## config.mk

```make
export PLATFORM = asap7
export DESIGN_NAME = armleo_cpu_tlb
export DESIGN_NICKNAME = d
export VERILOG_FILES = /design/src/rtl/armleo_cpu_tlb.sv
export SDC_FILE = /design/constraint.sdc
export NUM_CORES = 2
export LEC_CHECK = 0
export BUFFER_PORTS_ARGS = -buffer_cell BUFx2_ASAP7_75t_R
export CAP_MARGIN = 20
export CORE_MARGIN = 1
export CORE_UTILIZATION = 37
export CORNER = BC
export CTS_BUF_LIST = BUFx16f_ASAP7_75t_R
export DETAILED_ROUTE_END_ITERATION = 8
export PLACE_DENSITY_LB_ADDON = 0.1
export SLEW_MARGIN = 20
export SYNTH_ARGS = -nofsm -noshare
export SYNTH_HDL_FRONTEND = slang
export SYNTH_SLANG_ARGS = --single-unit
```

## constraint.sdc

```tcl
# times in ps, capacitances in fF
create_clock -name clk -period 420 [get_ports clk]
set_input_delay 84 -clock clk [delete_from_list [all_inputs] [get_ports clk]]
set_output_delay 84 -clock clk [all_outputs]
set_load 0.5 [all_outputs]
```

## src/rtl/armleo_cpu_tlb.sv

```systemverilog
// Direct-mapped TLB for the ArmleoCPU Sv32-style MMU.
// Maps a 20-bit virtual page number to a 22-bit physical page number plus an
// 8-bit access tag. A lookup result is registered and appears one cycle after
// resolve. When translation is disabled the address passes straight through.
module armleo_cpu_tlb #(
  parameter int ENTRIES_W = 6
) (
  input  logic        clk,
  input  logic        rst,
  input  logic        enable,
  input  logic        invalidate,
  input  logic        resolve,
  input  logic        write,
  input  logic [19:0] virtual_address,
  input  logic [7:0]  accesstag_w,
  input  logic [21:0] phys_w,
  output logic        done,
  output logic        miss,
  output logic [7:0]  accesstag_r,
  output logic [21:0] phys_r
);

  localparam int ENTRIES = 1 << ENTRIES_W;
  localparam int TAG_W   = 20 - ENTRIES_W;

  // Valid bits live in flops so the whole TLB can be flushed in one cycle;
  // the payload lives in plain arrays that never need clearing.
  logic [ENTRIES-1:0] valid_reg;
  logic [TAG_W-1:0]   tag_mem       [ENTRIES];
  logic [7:0]         accesstag_mem [ENTRIES];
  logic [21:0]        phys_mem      [ENTRIES];

  logic [ENTRIES_W-1:0] idx;
  logic [TAG_W-1:0]     vtag;
  logic                 hit_next;

  assign idx  = virtual_address[ENTRIES_W-1:0];
  assign vtag = virtual_address[19:ENTRIES_W];

  // Per-entry valid bit: flush beats fill, so a write in the same cycle as an
  // invalidate leaves its entry invalid.
  genvar gi;
  generate
    for (gi = 0; gi < ENTRIES; gi++) begin : g_valid
      localparam logic [ENTRIES_W-1:0] ENTRY_IDX = ENTRIES_W'(gi);
      // Valid flop for this entry.
      always_ff @(posedge clk or posedge rst) begin
        if (rst) begin
          valid_reg[gi] <= 1'b0;
        end else if (invalidate) begin
          valid_reg[gi] <= 1'b0;
        end else if (write && (idx == ENTRY_IDX)) begin
          valid_reg[gi] <= 1'b1;
        end
      end
    end
  endgenerate

  // Payload fill from the page-table walker; overwrites any previous mapping.
  always_ff @(posedge clk) begin
    if (write) begin
      tag_mem[idx]       <= vtag;
      accesstag_mem[idx] <= accesstag_w;
      phys_mem[idx]      <= phys_w;
    end
  end

  // Hit detection against the pre-edge array contents.
  always_comb begin
    hit_next = 1'b0;
    if (valid_reg[idx] && (tag_mem[idx] == vtag)) begin
      hit_next = 1'b1;
    end
  end

  // Registered lookup result; outputs hold between resolves.
  always_ff @(posedge clk or posedge rst) begin
    if (rst) begin
      done        <= 1'b0;
      miss        <= 1'b0;
      accesstag_r <= 8'h00;
      phys_r      <= 22'h0;
    end else begin
      done <= resolve;
      if (resolve) begin
        if (!enable) begin
          miss        <= 1'b0;
          accesstag_r <= 8'h00;
          phys_r      <= {2'b00, virtual_address};
        end else if (hit_next) begin
          miss        <= 1'b0;
          accesstag_r <= accesstag_mem[idx];
          phys_r      <= phys_mem[idx];
        end else begin
          miss        <= 1'b1;
          accesstag_r <= 8'h00;
          phys_r      <= 22'h0;
        end
      end
    end
  end

endmodule

```

==> flow_summary.ini <==
[worst_hold_path]
min_from = phys_w[16]
hold_path_class = input port to register
hold_end = phys_mem[15][16]
min_path_cells = 2

[floorplan]
die_y_um = 75.0
num_rows = 270
ios = 88
fp.dieW_um = 75.0
fp.coreArea_um2 = 5320
die_area_um2 = 5620
initial_utilization_pct = 37.1

[setup_path]
cp.required_ps = 506
reg2reg_to = accesstag_r[4]
start_kind = input port
r2r_cells = 11
crit_type = input port to register
critical_path.max_stage_delay_ps = 64
cp.arrival_ps = 507
path_cells = BUFx8 > BUFx6f > BUFx6f > BUFx6f > OA211x2 > OR3x1 > AND3x1 > OR3x1 > AND3x1 > OA21x2 > AO21x1
reg2reg_slack_ps = 74
worstPathMaxFanout = 86
cpMaxStageDelayCell = OA211x2
r2r_start = tag_mem[33][5]
crit_path_end_kind = register
cp_common_cell = BUFx6f

[timing]
relSlewSlack_pct = 13.0
fin_crit_sh_pct = 100
skew_ps = 10.7
rsz0062_at_grt = no
setup_slack_ps = -1.46
fmax_mhz = 2370
timing_hold_violations_final = 0
final-setup-viol-count = 1
slew_viol_final = 0
final.min_clock_period_ps = 421
tightest_slew_ps = 278

[cells_and_area]
largest_reg_flops = 1408
antenna_cells = 0
nNetsFinal = 15736
regMostFlops = phys_mem
drive_gt1_share_pct = 19.1
fin_cells = 16616
biggestRegsByFlops = phys_mem (1408), tag_mem (896), accesstag_mem (512)
syn_to_final_growth_pct = 4.29

[run]
cap_violations = 0

[power_and_ir_drop]
p_comb_share_pct = 21.4
p_int_w = 0.0214
p_sw_w = 0.00823
netSwitchingFraction_pct = 27.8
ir_drop_mv = 5.85
powerDensity_nw_per_um2 = 14400
seqPwrFrac_pct = 51.3
pwr-share-clk_pct = 27.3
p_leak_nw = 1280

[yosys]
ys_types = 42
netlist_top_cells_area = DFFHQNx1, AO21x1, NOR2x1
synthCells = 15980
synth_top_cell_area_share_pct = 41.6
ys.warnings.count = 1
synth.cell_area_um2 = 1970
synth_top_cell_by_area = DFFHQNx1
ys_seq_area_share_pct = 43.5
syn_avg_cell_area_um2 = 0.123
ys_ff_latch = 2912

[outcome]
violations = setup timing
status = finished, violations left

[clock_network]
post-cts-setup-buffer-count = 0
cts_resized = 0
clock_path_buffers = 4
cts.sinks = 2912
insertion_delay_ps = 100
cts.clk_slew.worst_paths_ps = 16
htree_levels = 4
clk_root_buffer_cell = BUFx16f
numCtsBuffers = 169
ctsHoldBuffers = 22
cts_tree = built

[drt]
ant_nets = 0
vias = 137486
routed_wl_um = 57900
avgRoutedWirePerCell_um = 3.48
drt-initial-drc-count = 3324
viasPerCell = 8.27
route.detailed.drc = 0
drtPass1Iterations = 4

[global_routing]
grt_max_degree = 140
overflow = 0
grt_use_total_pct = 11.8
grt_pass1_wl_um = 79500
grt_pass1_vias = 114218

[placement]
dp.cells = 16296
port-buffer-count = 87
pre_cts_slack_ps = -43.7
dpl.hpwl_um = 37900
gp_congestion = 0.580
-- power by group through the flow --
| stage | Sequential (W) | Combinational [W] | Clock [W] |
|---|---|---|---|
| global placement | 0.0155 | 0.00625 | 0 |
| CTS | 0.0152 | 0.00631 | 0.00818 |
| detailed placement | 0.0155 | 0.00627 | 0 |
| floorplan | 0.0153 | 0.00569 | 0 |
| global route | 0.0153 | 0.00665 | 0.00847 |
| finish | 0.0152 | 0.00633 | 0.00809 |
-- layout by cell type (no fill, tap or decap), drive strengths merged, types with 31 or more instances in the layout --
cell	synthesis	layout
AND2	91	91
AND3	590	590
AO21	2923	2923
AO32	34	34
BUF	1593	1210
DFFASRHQN	96	96
DFFHQN	2816	2816
INV	1441	1548
NAND2	1477	1477
NOR2	2562	2562
OA21	109	109
OA211	1324	1324
OA33	60	60
OAI21	31	31
OR2	41	41
OR3	651	651
TIEHI	1	96
-- worst max-delay path, delay by kind of cell --
family | cells | cell delay [ps]
simple gates | 4 | 81
compound gates | 3 | 104
buf+inv | 4 | 104
-- Yosys cell counts (all sizes together) --
library cell	instances
AOI211	8
AND5	7
BUF	1593
AOI22	6
NAND3	3
NAND2	1477
OAI21	31
OA33	60
AND4	30
OR4	21
DFFASRHQN	96
AO22	2
AOI21	19
DFFHQN	2816
AND2	91
OA211	1324
TIEHI	1
OAI22	1
AO222	6
OA222	2
OR3	651
AO32	34
OR5	2
AND3	590
OA21	109
OR2	41
AO21	2923
NOR2	2562
INV	1441
OA22	1
AO33	21
XNOR2	11
-- cell families (layout without fill, tap and decap cells) --
| kind of cell | Yosys count | count (layout) | synth area share [%] |
|---|---|---|---|
| AOI/OAI and AO/OA | 4547 | 4547 | 22.7 |
| xor gates and xnor gates | 11 | 11 | 0.0895 |
| buffers and inverters | 3034 | 2763 | 9.36 |
| DFF | 2912 | 2912 | 43.5 |
| other | 1 | 96 | 0.00222 |
| and+or+nand+nor | 5475 | 5475 | 24.4 |
-- worst max path at each step --
stage / from / endpoint / slack (ps) / depth (start not counted)
2_1_floorplan: virtual_address[3] / accesstag_r[0] / 42 / 14
3_3_place_gp: virtual_address[1] / phys_r[2] / -40 / 14
3_5_place_dp: virtual_address[1] / accesstag_r[5] / -44 / 13
4_1_cts: virtual_address[1] / phys_r[4] / 77 / 15
5_1_grt: virtual_address[1] / phys_r[18] / 27 / 12
6_report: virtual_address[1] / phys_r[17] / -1 / 11
-- per-layer routing --
metal  track usage [%]  routed length [µm]  up-vias
M1                   -                   -    51928
M2                28.9               24800    79648
M3                24.7               28300     5441
M4                2.34                3950      467
M5                1.22                 821        2
M6                   0                   1        0
M7                   0                   0        -
-- area by class of cell --
class                      instances  area, µm²
clock buffer                     183       58.7
clock inverter                   112       8.21
fill                           26509       3260
inverter                        1441       63.5
multi-input combinational      10033        934
sequential                      2912        858
tap                              812       23.7
tie                               96       4.20
timing repair buffer            1027        106
-- per-stage QoR --
step	hold WS (ps)	TNS [ps]	instance area, µm²	utilization (%)	power (W)
2_1_floorplan	36.3	0	1980	-	0.0210
3_3_place_gp	41.2	-1086	1990	37.4	0.0218
3_5_place_dp	41.7	-1187	1990	37.4	0.0218
4_1_cts	4.24	0	2060	38.6	0.0297
5_1_grt	22.5	0	2060	38.7	0.0304
6_report	32.4	-1.46	2060	38.7	0.0296
(Power assumes the default switching activity.)
